===== src/rtl/fft4_stream_pkg.sv =====
// Shared types and constants for the streaming 4-point FFT.
package fft4_stream_pkg;

    typedef enum logic [1:0] {
        LOAD  = 2'd0,
        CALC1 = 2'd1,
        CALC2 = 2'd2,
        OUT   = 2'd3
    } state_t;

    localparam int FRAME_LEN = 4;

    // Nominal component width of a complex sample (matches the default W).
    localparam int CPLX_W = 8;

    typedef struct packed {
        logic signed [CPLX_W-1:0] re;
        logic signed [CPLX_W-1:0] im;
    } cplx_t;

endpackage


===== src/rtl/fft4_bfly.sv =====
// Combinational radix-2 complex butterfly: a+b' and a-b', where b' is b or -j*b.
module fft4_bfly #(
    parameter int IW = 8
) (
    input  logic signed [IW-1:0] i_a_re,
    input  logic signed [IW-1:0] i_a_im,
    input  logic signed [IW-1:0] i_b_re,
    input  logic signed [IW-1:0] i_b_im,
    input  logic                 i_rot,
    output logic signed [IW:0]   o_sum_re,
    output logic signed [IW:0]   o_sum_im,
    output logic signed [IW:0]   o_dif_re,
    output logic signed [IW:0]   o_dif_im
);

    logic signed [IW:0] w_a_re, w_a_im, w_b_re, w_b_im;

    assign w_a_re = {i_a_re[IW-1], i_a_re};
    assign w_a_im = {i_a_im[IW-1], i_a_im};
    assign w_b_re = {i_b_re[IW-1], i_b_re};
    assign w_b_im = {i_b_im[IW-1], i_b_im};

    // -j*b = (b_im, -b_re); folding the negation into the add keeps IW+1 bits exact.
    always_comb begin
        if (i_rot) begin
            o_sum_re = w_a_re + w_b_im;
            o_sum_im = w_a_im - w_b_re;
            o_dif_re = w_a_re - w_b_im;
            o_dif_im = w_a_im + w_b_re;
        end else begin
            o_sum_re = w_a_re + w_b_re;
            o_sum_im = w_a_im + w_b_im;
            o_dif_re = w_a_re - w_b_re;
            o_dif_im = w_a_im - w_b_im;
        end
    end

endmodule


===== src/rtl/fft4_stream.sv =====
// Streaming 4-point FFT: serial load, 2-stage registered butterfly, serial output.
// Optional 1/4 result scaling is enabled by defining FFT4_STREAM_SCALE_EN.
module fft4_stream
    import fft4_stream_pkg::*;
#(
    parameter int W = 8
) (
    input  logic                clk,
    input  logic                rst_n,
    input  logic                in_valid,
    output logic                in_ready,
    input  logic signed [W-1:0] in_re,
    input  logic signed [W-1:0] in_im,
    input  logic                in_inv,
    output logic                out_valid,
    input  logic                out_ready,
    output logic signed [W+1:0] out_re,
    output logic signed [W+1:0] out_im,
    output logic [1:0]          out_idx,
    output logic                out_last
);

    state_t r_state, w_state_next;
    logic [1:0] r_load_cnt, r_out_cnt;
    logic       r_inv;

    logic signed [W-1:0] r_smp_re [FRAME_LEN];
    logic signed [W-1:0] r_smp_im [FRAME_LEN];

    logic signed [W:0] w_s_re [2], w_s_im [2], w_d_re [2], w_d_im [2];
    logic signed [W:0] r_s_re [2], r_s_im [2], r_d_re [2], r_d_im [2];

    logic signed [W+1:0] w_x_re [FRAME_LEN], w_x_im [FRAME_LEN];
    logic signed [W+1:0] w_bin_re [FRAME_LEN], w_bin_im [FRAME_LEN];
    logic signed [W+1:0] r_bin_re [FRAME_LEN], r_bin_im [FRAME_LEN];

    logic w_in_fire, w_out_fire;

    assign in_ready   = (r_state == LOAD);
    assign out_valid  = (r_state == OUT);
    assign w_in_fire  = in_valid && in_ready;
    assign w_out_fire = out_valid && out_ready;

    assign out_re   = out_valid ? r_bin_re[r_out_cnt] : '0;
    assign out_im   = out_valid ? r_bin_im[r_out_cnt] : '0;
    assign out_idx  = out_valid ? r_out_cnt : 2'd0;
    assign out_last = out_valid && (r_out_cnt == 2'(FRAME_LEN-1));

    // Stage 1: (a,c) -> s0/d0 and (b,d) -> s1/d1.
    genvar gi;
    generate
        for (gi = 0; gi < 2; gi++) begin : g_stage1
            fft4_bfly #(.IW(W)) u_bfly (
                .i_a_re   (r_smp_re[gi]),
                .i_a_im   (r_smp_im[gi]),
                .i_b_re   (r_smp_re[gi+2]),
                .i_b_im   (r_smp_im[gi+2]),
                .i_rot    (1'b0),
                .o_sum_re (w_s_re[gi]),
                .o_sum_im (w_s_im[gi]),
                .o_dif_re (w_d_re[gi]),
                .o_dif_im (w_d_im[gi])
            );
        end
    endgenerate

    fft4_bfly #(.IW(W+1)) u_bfly_even (
        .i_a_re   (r_s_re[0]),
        .i_a_im   (r_s_im[0]),
        .i_b_re   (r_s_re[1]),
        .i_b_im   (r_s_im[1]),
        .i_rot    (1'b0),
        .o_sum_re (w_x_re[0]),
        .o_sum_im (w_x_im[0]),
        .o_dif_re (w_x_re[2]),
        .o_dif_im (w_x_im[2])
    );

    fft4_bfly #(.IW(W+1)) u_bfly_odd (
        .i_a_re   (r_d_re[0]),
        .i_a_im   (r_d_im[0]),
        .i_b_re   (r_d_re[1]),
        .i_b_im   (r_d_im[1]),
        .i_rot    (1'b1),
        .o_sum_re (w_x_re[1]),
        .o_sum_im (w_x_im[1]),
        .o_dif_re (w_x_re[3]),
        .o_dif_im (w_x_im[3])
    );

    // Inverse transform exchanges bins 1 and 3; even bins are unaffected.
    generate
        for (gi = 0; gi < FRAME_LEN; gi++) begin : g_bin
            localparam int ALT = (gi % 2 == 1) ? (FRAME_LEN - gi) : gi;
            logic signed [W+1:0] w_sel_re, w_sel_im;
            assign w_sel_re = r_inv ? w_x_re[ALT] : w_x_re[gi];
            assign w_sel_im = r_inv ? w_x_im[ALT] : w_x_im[gi];
`ifdef FFT4_STREAM_SCALE_EN
            assign w_bin_re[gi] = w_sel_re >>> 2;
            assign w_bin_im[gi] = w_sel_im >>> 2;
`else
            assign w_bin_re[gi] = w_sel_re;
            assign w_bin_im[gi] = w_sel_im;
`endif
        end
    endgenerate

    always_comb begin
        w_state_next = r_state;
        case (r_state)
            LOAD:  if (w_in_fire && r_load_cnt == 2'(FRAME_LEN-1)) w_state_next = CALC1;
            CALC1: w_state_next = CALC2;
            CALC2: w_state_next = OUT;
            OUT:   if (w_out_fire && r_out_cnt == 2'(FRAME_LEN-1)) w_state_next = LOAD;
            default: w_state_next = LOAD;
        endcase
    end

    // Counters wrap to 0 naturally after the 4th transfer.
    always_ff @(posedge clk) begin
        if (!rst_n) begin
            r_state    <= LOAD;
            r_load_cnt <= 2'd0;
            r_out_cnt  <= 2'd0;
        end else begin
            r_state <= w_state_next;
            if (w_in_fire)  r_load_cnt <= r_load_cnt + 2'd1;
            if (w_out_fire) r_out_cnt  <= r_out_cnt + 2'd1;
        end
    end

    always_ff @(posedge clk) begin
        if (w_in_fire) begin
            r_smp_re[r_load_cnt] <= in_re;
            r_smp_im[r_load_cnt] <= in_im;
            if (r_load_cnt == 2'd0) r_inv <= in_inv;
        end
        if (r_state == CALC1) begin
            r_s_re <= w_s_re;
            r_s_im <= w_s_im;
            r_d_re <= w_d_re;
            r_d_im <= w_d_im;
        end
        if (r_state == CALC2) begin
            r_bin_re <= w_bin_re;
            r_bin_im <= w_bin_im;
        end
    end

endmodule

===== config.mk =====
export PLATFORM = ihp-sg13g2
export DESIGN_NAME = fft4_stream
export DESIGN_NICKNAME = d
export VERILOG_FILES = /design/src/rtl/fft4_stream_pkg.sv /design/src/rtl/fft4_bfly.sv /design/src/rtl/fft4_stream.sv
export SDC_FILE = /design/constraint.sdc
export NUM_CORES = 1
export LEC_CHECK = 0
export BUFFER_PORTS_ARGS = -buffer_cell sg13g2_buf_2
export CAP_MARGIN = 5
export CORE_ASPECT_RATIO = 0.9
export CORE_UTILIZATION = 60
export DETAILED_ROUTE_END_ITERATION = 7
export GPL_TIMING_DRIVEN = 1
export PLACE_DENSITY = 0.82
export SYNTH_ARGS = -nofsm -noshare
export SYNTH_HDL_FRONTEND = slang
export SYNTH_SLANG_ARGS = --single-unit

===== constraint.sdc =====
create_clock -name clk -period 4.7 [get_ports clk]
set_clock_uncertainty 0.05 [all_clocks]
set_input_delay 0 -clock clk [delete_from_list [all_inputs] [get_ports clk]]
set_output_delay 0 -clock clk [all_outputs]
set_load 0.02 [all_outputs]

==> summary by stage, run 1 <==
Routing
The detailed router placed 11,400 vias in this run. The post-route antenna net violation count is 0. The detail-routed net length per standard cell is 23.4 microns. In the routed design, unresolved DRC markers number 0. The number of detailed-routing iterations run before antenna repair is 4. Using the TritonRoute via totals, the vias-per-cell ratio works out to 5.98. Wires add up to roughly 45 mm. For this block, the initial DRC count from the detailed router was about 730.

Placed design
The number of buffers added on ports is 45. The half-perimeter wire length of the detailed placement result is roughly 36 mm. Including well taps, the total number of placed cells is around 1,900. After detailed placement, the total cell area comes to 26,600 sq um. The setup slack after placement is 2860 ps. Routability-driven placement finished with a final weighted congestion of 0.470.

Floorplanning
The die width is 255 microns. In this run the core area contains 51 standard-cell rows. The number of tap cells inserted is 0. In this run the count of I/O pins placed on the die edge is 46. The initial utilization of the core area, before any placement, comes to 0.618. The die covers 59,400 sq um. The region available for standard cell placement spans 42,300 sq um. In this run the vertical extent of the chip is 233 microns.

Critical path
The worst setup path is launched from a flip-flop. The endpoint of the most critical register-to-register path is r_d_im[7]. The number of cells on the worst reg-to-reg path is 10. By instance count, the cell type seen most on the critical path is sg13g2_a221oi_1.

The launching instance or port of the critical path is r_smp_im[1][1]. The required time at the endpoint of the critical path is just under 5000 ps. Among all stages on the critical path, the largest delay is contributed by sg13g2_a221oi_1. In this run the critical register-to-register path is launched from r_smp_im[1][1]. The worst-case register-to-register setup slack is 2770 ps. Broken down by cell family, the worst path's largest delay share belongs to compound AO/OA/AOI/OAI gates. Together, buffers and inverters on the worst path number 1.

Along the worst path, the maximum fanout reaches 8. The critical path is of the flip-flop to flip-flop type. The endpoint arrival time on the critical path is 2070 ps. The worst setup path is captured at a flip-flop. Walking the worst path, the cells encountered are buf_1 -> and2_1 -> o21ai_1 -> a221oi_1 -> a21oi_2 -> or3_1 -> a221oi_1 -> nor2_1 -> xnor2_1 -> mux2_1.

For this run, the slowest stage of the critical path takes ~310 ps.

Synthesis
The synthesis-stage register bit count is roughly 220. The share of the Yosys chip area taken by registers is 0.403. The cell area that synthesis handed to floorplanning was 26,100 sq um. The synthesized-area fraction occupied by ao, oa, aoi and oai cells is 0.156. The xor and xnor fraction of the mapped netlist area is 0.0939. For this run, the number of Yosys warnings is 1.

After synthesis, the mean cell area works out to between 15 and 20 sq um. The main combinational cell family by area after synthesis is simple AND/OR/NAND/NOR gates. Of the total synthesized cell area, the portion taken by AND, OR, NAND and NOR gates is 0.175. The synthesized netlist contains 40 unique library cells. For this run, the leading register cell type out of synthesis is sg13g2_dfrbpq_1. The synthesized instance count is about 1,700. Measured against the total synthesized area, the mux share comes to 0.0763.

Worst hold path
The destination of the worst hold path is r_inv. Along the worst hold path, the cell count comes to 4. The min-delay analysis places its worst path in the category input pin to flip-flop. The launch point of the worst hold path is in_inv.

Power
The switching power as a share of total power is 0.326. The switching power total is 2.70 mW. The analysis attributes to cell leakage a power of a little over 1000 nW. Of the total power, registers draw 0.466. The share of total power dissipated in the clock network is 0.177. The power after layout is 8.29 mW. In this run the power density over the cells is 292 nW/um^2.

The maximum ir drop on the vdd rail is 0.00638 V. The share of total power dissipated in combinational logic is 0.357. The total internal power is 5.59 mW.

Layout
The fraction of final layout cells with drive strength greater than 1 is 0.0551. After the last flow step, the layout net total stands at between 1,500 and 2,000. The multi-input logic area is 13,100 sq um. From synthesis to final layout, the design area changed by 8.57%.

The layout filler cell count is 2,052. The final design instance area without fill is 28,400 sq um. The end-of-flow core utilization is 0.671. For this run, the number of standard cells in the final layout without fillers is between 1,500 and 2,000. The number of antenna diodes in the final layout is 0.

Summing all flip-flop and latch instances after layout gives 10,500 sq um.

Clock network
The clock tree root buffer cell is sg13g2_buf_8. TritonCTS built the clock tree. The clock input transition at the sequential cells of the worst setup and hold paths is 30 ps. The clock passes through at most 3 buffers. After clock tree synthesis, the repair step resized 0 gates. The later pin in the worst-skew pair is clocked with a latency of 310 ps.

The total clock buffers created by CTS is 32. In this run the number of H-tree levels came out at 2. The tree built by TritonCTS fans out to roughly 220 sinks.

The number of buffers added for setup after CTS is 0.

Global routing
The number of global-route vias before repair is 11,500. For this run, the total global-route usage over all layers was measured as 0.0990. The first-pass GRT wire length is 72.0 mm. The initial antenna violation count was 0. Entering global routing, the biggest net connects 9 pins. The global-route congestion overflow total is 0.

Timing
Setup repair after global routing left no endpoint under its margin. The least setup slack across all paths after layout is approximately 2800 ps. The worst slack on hold paths is 204 ps. The max-fanout violation count is 0. The share of the clock period used by the worst path is 0.411. The clock period minus worst slack is just under 2000 ps. At the pin with the least slew margin, the transition time is 403 ps. For this run, the top clock speed supported by timing is 517 MHz.

The number of pins with negative max-slew slack in the final report is 0. The hold violation total from the final report is 0. The count of endpoints failing setup in the final report is 0. The final sum of negative setup slack is 0 ps. The worst pin sits at a relative slew slack of 0.839.

Job
The max-capacitance violation count is 0.

Outcome
The run finished with clean final reports.
[registers in the layout, summed over array words and instances (netlist names)]
signal      count
r_inv           1
r_smp_re       32
r_out_cnt       2
r_s_im         18
r_s_re         17
r_load_cnt      2
r_state         2
r_d_re         17
r_d_im         16
r_smp_im       32
r_bin_re       38
r_bin_im       38
[layer usage]
layer   GRT usage  wire [microns]  vias up
Metal1          -               -     6035
Metal2      0.232           21800     5102
Metal3      0.168           21400      256
Metal4    0.00219            1470        0
Metal5          0               0        -
[what timing repair did]
action | in CTS | in global routing
hold buffers | 21 | 0
endpoints found under the hold margin | 71 | 0
setup endpoints to repair | 0 | 0
[power by group through the flow]
stage / Clock (mW) / Combinational [mW] / Sequential [mW]
floorplan: 0 / 2.83 / 3.48
global placement: 0 / 2.79 / 3.85
detailed placement: 0 / 2.90 / 3.88
CTS: 1.47 / 2.93 / 3.86
global route: 1.54 / 3.28 / 3.94
finish: 1.46 / 2.96 / 3.86
[placed cells by master (no fill, tap or decap), types with 62 or more instances in the layout]
| cell type | netlist | final |
|---|---|---|
| sg13g2_nor2_1 | 112 | 112 |
| sg13g2_nand2_1 | 208 | 208 |
| sg13g2_buf_1 | 147 | 91 |
| sg13g2_inv_1 | 61 | 62 |
| sg13g2_dfrbpq_1 | 215 | 215 |
| sg13g2_a21oi_1 | 93 | 93 |
| sg13g2_o21ai_1 | 226 | 226 |
| sg13g2_xnor2_1 | 126 | 126 |
| sg13g2_tiehi | 1 | 215 |
| sg13g2_mux2_1 | 71 | 71 |
[final cells by class]
class / count / area share
multi-input combinational: 1222 / 0.463
clock inverter: 1 / 0.000192
tie: 215 / 0.0550
sequential: 215 / 0.371
timing repair buffer: 157 / 0.0498
inverter: 62 / 0.0120
clock buffer: 33 / 0.0490
[how the worst max path moves through the flow]
stage	slack [ps]	cells after the start	to
final	2770	10	r_d_im[7]
after CTS	2800	10	r_d_im[7]
after global placement	2880	10	r_d_im[7]
after detailed placement	2860	10	r_bin_im[28]
after global routing	2630	10	r_bin_im[28]
after floorplan	3110	13	r_bin_im[38]
[tightest hold or removal path, cell delays in order]
cell,delay [ps]
sg13g2_dlygate4sd3_1,360
sg13g2_buf_2,80
sg13g2_nand2_1,40
sg13g2_o21ai_1,40
[cell usage after synthesis (6+ instances only)]
| cell type | count | area share |
|---|---|---|
| sg13g2_nor3_1 | 34 | 0.012 |
| sg13g2_nand2b_1 | 38 | 0.013 |
| sg13g2_and3_1 | 6 | 0.0029 |
| sg13g2_nor2b_1 | 40 | 0.014 |
| sg13g2_nand3_1 | 16 | 0.0056 |
| sg13g2_a22oi_1 | 18 | 0.0075 |
| sg13g2_buf_2 | 32 | 0.011 |
| sg13g2_buf_1 | 147 | 0.041 |
| sg13g2_a21o_1 | 26 | 0.013 |
| sg13g2_or2_1 | 24 | 0.0083 |
| sg13g2_buf_8 | 17 | 0.015 |
| sg13g2_o21ai_1 | 226 | 0.079 |
| sg13g2_nand4_1 | 6 | 0.0025 |
| sg13g2_xnor2_1 | 126 | 0.070 |
| sg13g2_dfrbpq_1 | 215 | 0.40 |
| sg13g2_and2_1 | 45 | 0.016 |
| sg13g2_a21oi_1 | 93 | 0.032 |
| sg13g2_mux4_1 | 18 | 0.026 |
| sg13g2_inv_1 | 61 | 0.013 |
| sg13g2_buf_4 | 25 | 0.014 |
| sg13g2_nand2_1 | 208 | 0.058 |
| sg13g2_a21oi_2 | 9 | 0.0050 |
| sg13g2_xor2_1 | 43 | 0.024 |
| sg13g2_mux2_1 | 71 | 0.049 |
| sg13g2_a221oi_1 | 35 | 0.019 |
| sg13g2_nor2_1 | 112 | 0.031 |
[kinds of logic (layout without fill, tap and decap cells)]
logic type	after synthesis	count (layout)
AO/OA/AOI/OAI	409	409
XOR/XNOR	169	169
buffers and inverters	283	253
flip-flops	215	215
multiplexers	90	90
other	1	215
AND/OR/NAND/NOR	554	554
Note: power is estimated with default switching activity, not from simulation.
==> run 2: changes to the inputs <==
--- a/config.mk
+++ b/config.mk
@@ -8,7 +8,7 @@
 export BUFFER_PORTS_ARGS = -buffer_cell sg13g2_buf_2
 export CAP_MARGIN = 5
 export CORE_ASPECT_RATIO = 0.9
-export CORE_UTILIZATION = 60
+export CORE_UTILIZATION = 57
 export DETAILED_ROUTE_END_ITERATION = 7
 export GPL_TIMING_DRIVEN = 1
 export PLACE_DENSITY = 0.82
==> constraint.sdc (replaced) <==
create_clock -name clk -period 1.6 [get_ports clk]
set_clock_uncertainty 0.05 [all_clocks]
set_input_delay 0 -clock clk [delete_from_list [all_inputs] [get_ports clk]]
set_output_delay 0 -clock clk [all_outputs]
set_load 0.02 [all_outputs]
==> run 2 against run 1 <==
Compared with the run above:
- the flow now finishes with violations (setup timing)
- worst hold slack gained 12 ps
- first-iteration DRC count is 4.4% higher
- critical path depth did not move
- final cell count is 8.8% higher
- worst setup slack got worse by 2800 ps
- wire length up 6.0%
- critical path type unchanged
- largest cell class unchanged
==> summary by stage, run 2 (same netlist as run 1, synthesis figures left out) <==
Floorplanning
For this configuration, the core starts out at a cell density of 0.579. The flow inserted 0 tap cells. In this run the standard cell core region covers 45,100 sq um. The full die area is 62,100 sq um. The number of top-level pins is 46. The die width is about 260 microns. The standard-cell row count is 53.

In this run the vertical extent of the chip is 238 microns.

Routing
The Metal3 routed wirelength is 21.8 mm. The vias after detailed routing is roughly 12,000. In this run the remaining antenna-violating nets after routing total 0. The first detailed-routing pass ran for 5 iterations. The wire length the detailed router placed on Metal2 is 23.8 mm.

After the first detailed-routing iteration, the DRC count stood at 765. The number of DRC violations after detailed routing is 0. After detailed routing, the average wire length per cell comes to 22.8 microns. Dividing the detail-routed via count by the number of cells gives 5.84. The Metal4 wire length is between 1.5 and 2 mm. For this block, the routed nets add up to 47.3 mm of wire. In this run the top signal layer used is Metal5.

Critical path
The endpoint identified for the worst register-to-register timing path is r_s_im[7]. The largest fanout on the critical path is 4. On the worst path, the slowest cell contributes a delay of 260 ps.

STA classifies the critical path startpoint as a flip-flop. The slowest cell on the critical path is sg13g2_a221oi_1. Traced cell by cell, the critical path runs through buf_2 -> and2_1 -> a21o_2 -> a22oi_1 -> nand3_1 -> a221oi_1 -> o21ai_1 -> nand2_2 -> xnor2_1 -> o21ai_1.

The critical path ends at r_s_im[7]. STA classifies the critical path endpoint as a flip-flop. The most critical setup path has its startpoint at r_smp_im[1][0]. At the worst endpoint, the arrival time is 1750 ps. The required time at the endpoint of the critical path is 1710 ps. The cell seen most often among critical-path stages is sg13g2_o21ai_1. The kind of critical path is flip-flop to flip-flop. The worst-case register-to-register setup slack is -40 ps. Measured in cells, the most critical reg-to-reg path has a length of 10. The reg-to-reg startpoint is r_smp_im[1][0].

Worst hold path
The class of the most critical hold timing path is input pin to flip-flop.

Global routing
The number of global-route vias before repair is 11,800. The pin count of the biggest net entering global routing is 9. The first-pass GRT wire length is 73.1 mm.

The initial antenna violation count was 0. The global-route congestion overflow total is 0. In the global route stage, overall resource usage came out at 0.0957.

Outcome
The flow ran to the end, but the final reports show violations. The checks that failed: setup timing.

Placed design
The wire-length estimate of the detail-placed layout is 36.9 mm. During placement, the flow inserted port buffers numbering 45. The placed instance count is 1,935.

The placer congestion estimate is 0.493. The setup slack after placement is -67.4 ps.

Layout
The most common cell after layout, fill and taps aside is sg13g2_o21ai_1. The multi-input combinational cells in the finished layout cover a total of 13,400 sq um. The number of standard cells in the final layout excluding fillers is 2,072. Counting the fill cells in the layout gives about 2,200. Of the cells placed in the final design, the portion with a size suffix greater than 1 is 0.112. The total inserted antenna cells is 0.

The area added between synthesis and finish is 15.0%. The top cell types in the final layout, fill and taps aside, are 226 x sg13g2_o21ai_1, 215 x sg13g2_tiehi, 214 x sg13g2_buf_1. Registers take between 10,000 and 15,000 sq um.

The count of nets after finishing is 2,093. In the final layout, the registers with the most flip-flops are r_bin_im (38), r_bin_re (38).

Timing
The hold violation total from the final report came to 0. For the pin with the worst max-slew slack, the measured transition is 320 ps. Setup repair after global routing could not meet its margin everywhere. The number of pins with negative max-slew slack in the final report is 0. The least setup slack across all paths after layout is -36.9 ps. The tightest hold path in the finished design has a slack of 216 ps. Headroom to the max-slew limit came out at 0.872.

The max-fanout violation count is 0. Of the available clock period, the critical path in the final layout requires 1.02. Setup violations remaining at the end of the flow were counted as 6. The timing-limited maximum frequency is 611 MHz. The clock period minus worst slack is 1640 ps.

Clock network
The number of clock buffers added by TritonCTS is 32. The clock input transition at the sequential cells of the worst setup and hold paths is about 30 ps. For the worst-skew pair, the clock arrives at the later sink with an insertion delay of 310 ps. CTS built an H-tree with a depth of 2. In this run the clock root is driven by a sg13g2_buf_8. TritonCTS built the clock tree.

The clock passes through at most 3 buffers. The total clock sinks is 215.

Power
The maximum ir drop on the vdd rail is 0.0356 V. The power per cell area is 850 nW/um^2. Summing internal, switching and leakage power gives 25.5 mW. The analysis attributes to cell leakage a power of 1130 nW.

Job
The tool flagged a number of max-cap violations equal to 0.
[run 2: cell count changes in the layout (fill, tap and decap cells not counted), sizes merged]
cell	delta
buf	+167
[run 2: how the worst min path moves through the flow]
stage	to	startpoint	slack, ps	cells past startpoint
after floorplan	r_state[1]	rst_n	40	2
after CTS	r_smp_re[0][2]	in_re[2]	190	4
final	r_smp_re[0][2]	in_re[2]	220	4
after global placement	r_state[1]	rst_n	110	3
after detailed placement	r_state[1]	rst_n	120	3
after global routing	r_smp_re[0][2]	in_re[2]	210	4
[run 2: final cells by class]
cell class              instances  share of cell area
inverters                      62              0.0114
repair buffers                324              0.0921
flip-flops and latches        215               0.352
clock inverters                 1            0.000181
clock buffers                  33              0.0462
multi-input cells            1222               0.446
tie cells                     215              0.0519
[run 2: what timing repair did]
item                                    CTS  global route
endpoints found under the setup margin   26            63
resized for setup                         9           100
hold endpoints to repair                 71             0
setup buffers                             8            76
hold buffers                             21             0
pin swaps                                25            82
[run 2: critical path: cells and delay by family, from the launching register on]
kind / cells / cell delay, ps
xor gates and xnor gates: 1 / 70
buffers and inverters: 1 / 80
DFF: 1 / 170
AOI/OAI and AO/OA: 5 / 810
and+or+nand+nor: 3 / 310
[run 2: routing by layer]
| metal | global-route usage | vias to the layer above |
|---|---|---|
| Metal3 | 0.162 | 308 |
| Metal1 | - | 6369 |
| Metal2 | 0.227 | 5419 |
| Metal4 | 0 | 2 |
| Metal5 | 0 | - |
[run 2: power breakdown]
group | total [mW] | internal [mW] | switching, mW
logic | 9.92 | 4.48 | 5.44
clock network | 4.30 | 2.76 | 1.55
registers | 11.3 | 9.95 | 1.37
total | 25.5 | 17.2 | 8.36
[run 2: stage by stage]
stage          cell area, sq um  setup TNS, ps   util
2_1_floorplan             27700              0      -
3_3_place_gp              27300          -30.6  0.605
3_5_place_dp              27300           -544  0.605
4_1_cts                   29100          -19.0  0.646
5_1_grt                   30000          -3230  0.666
6_report                  30000           -151  0.666
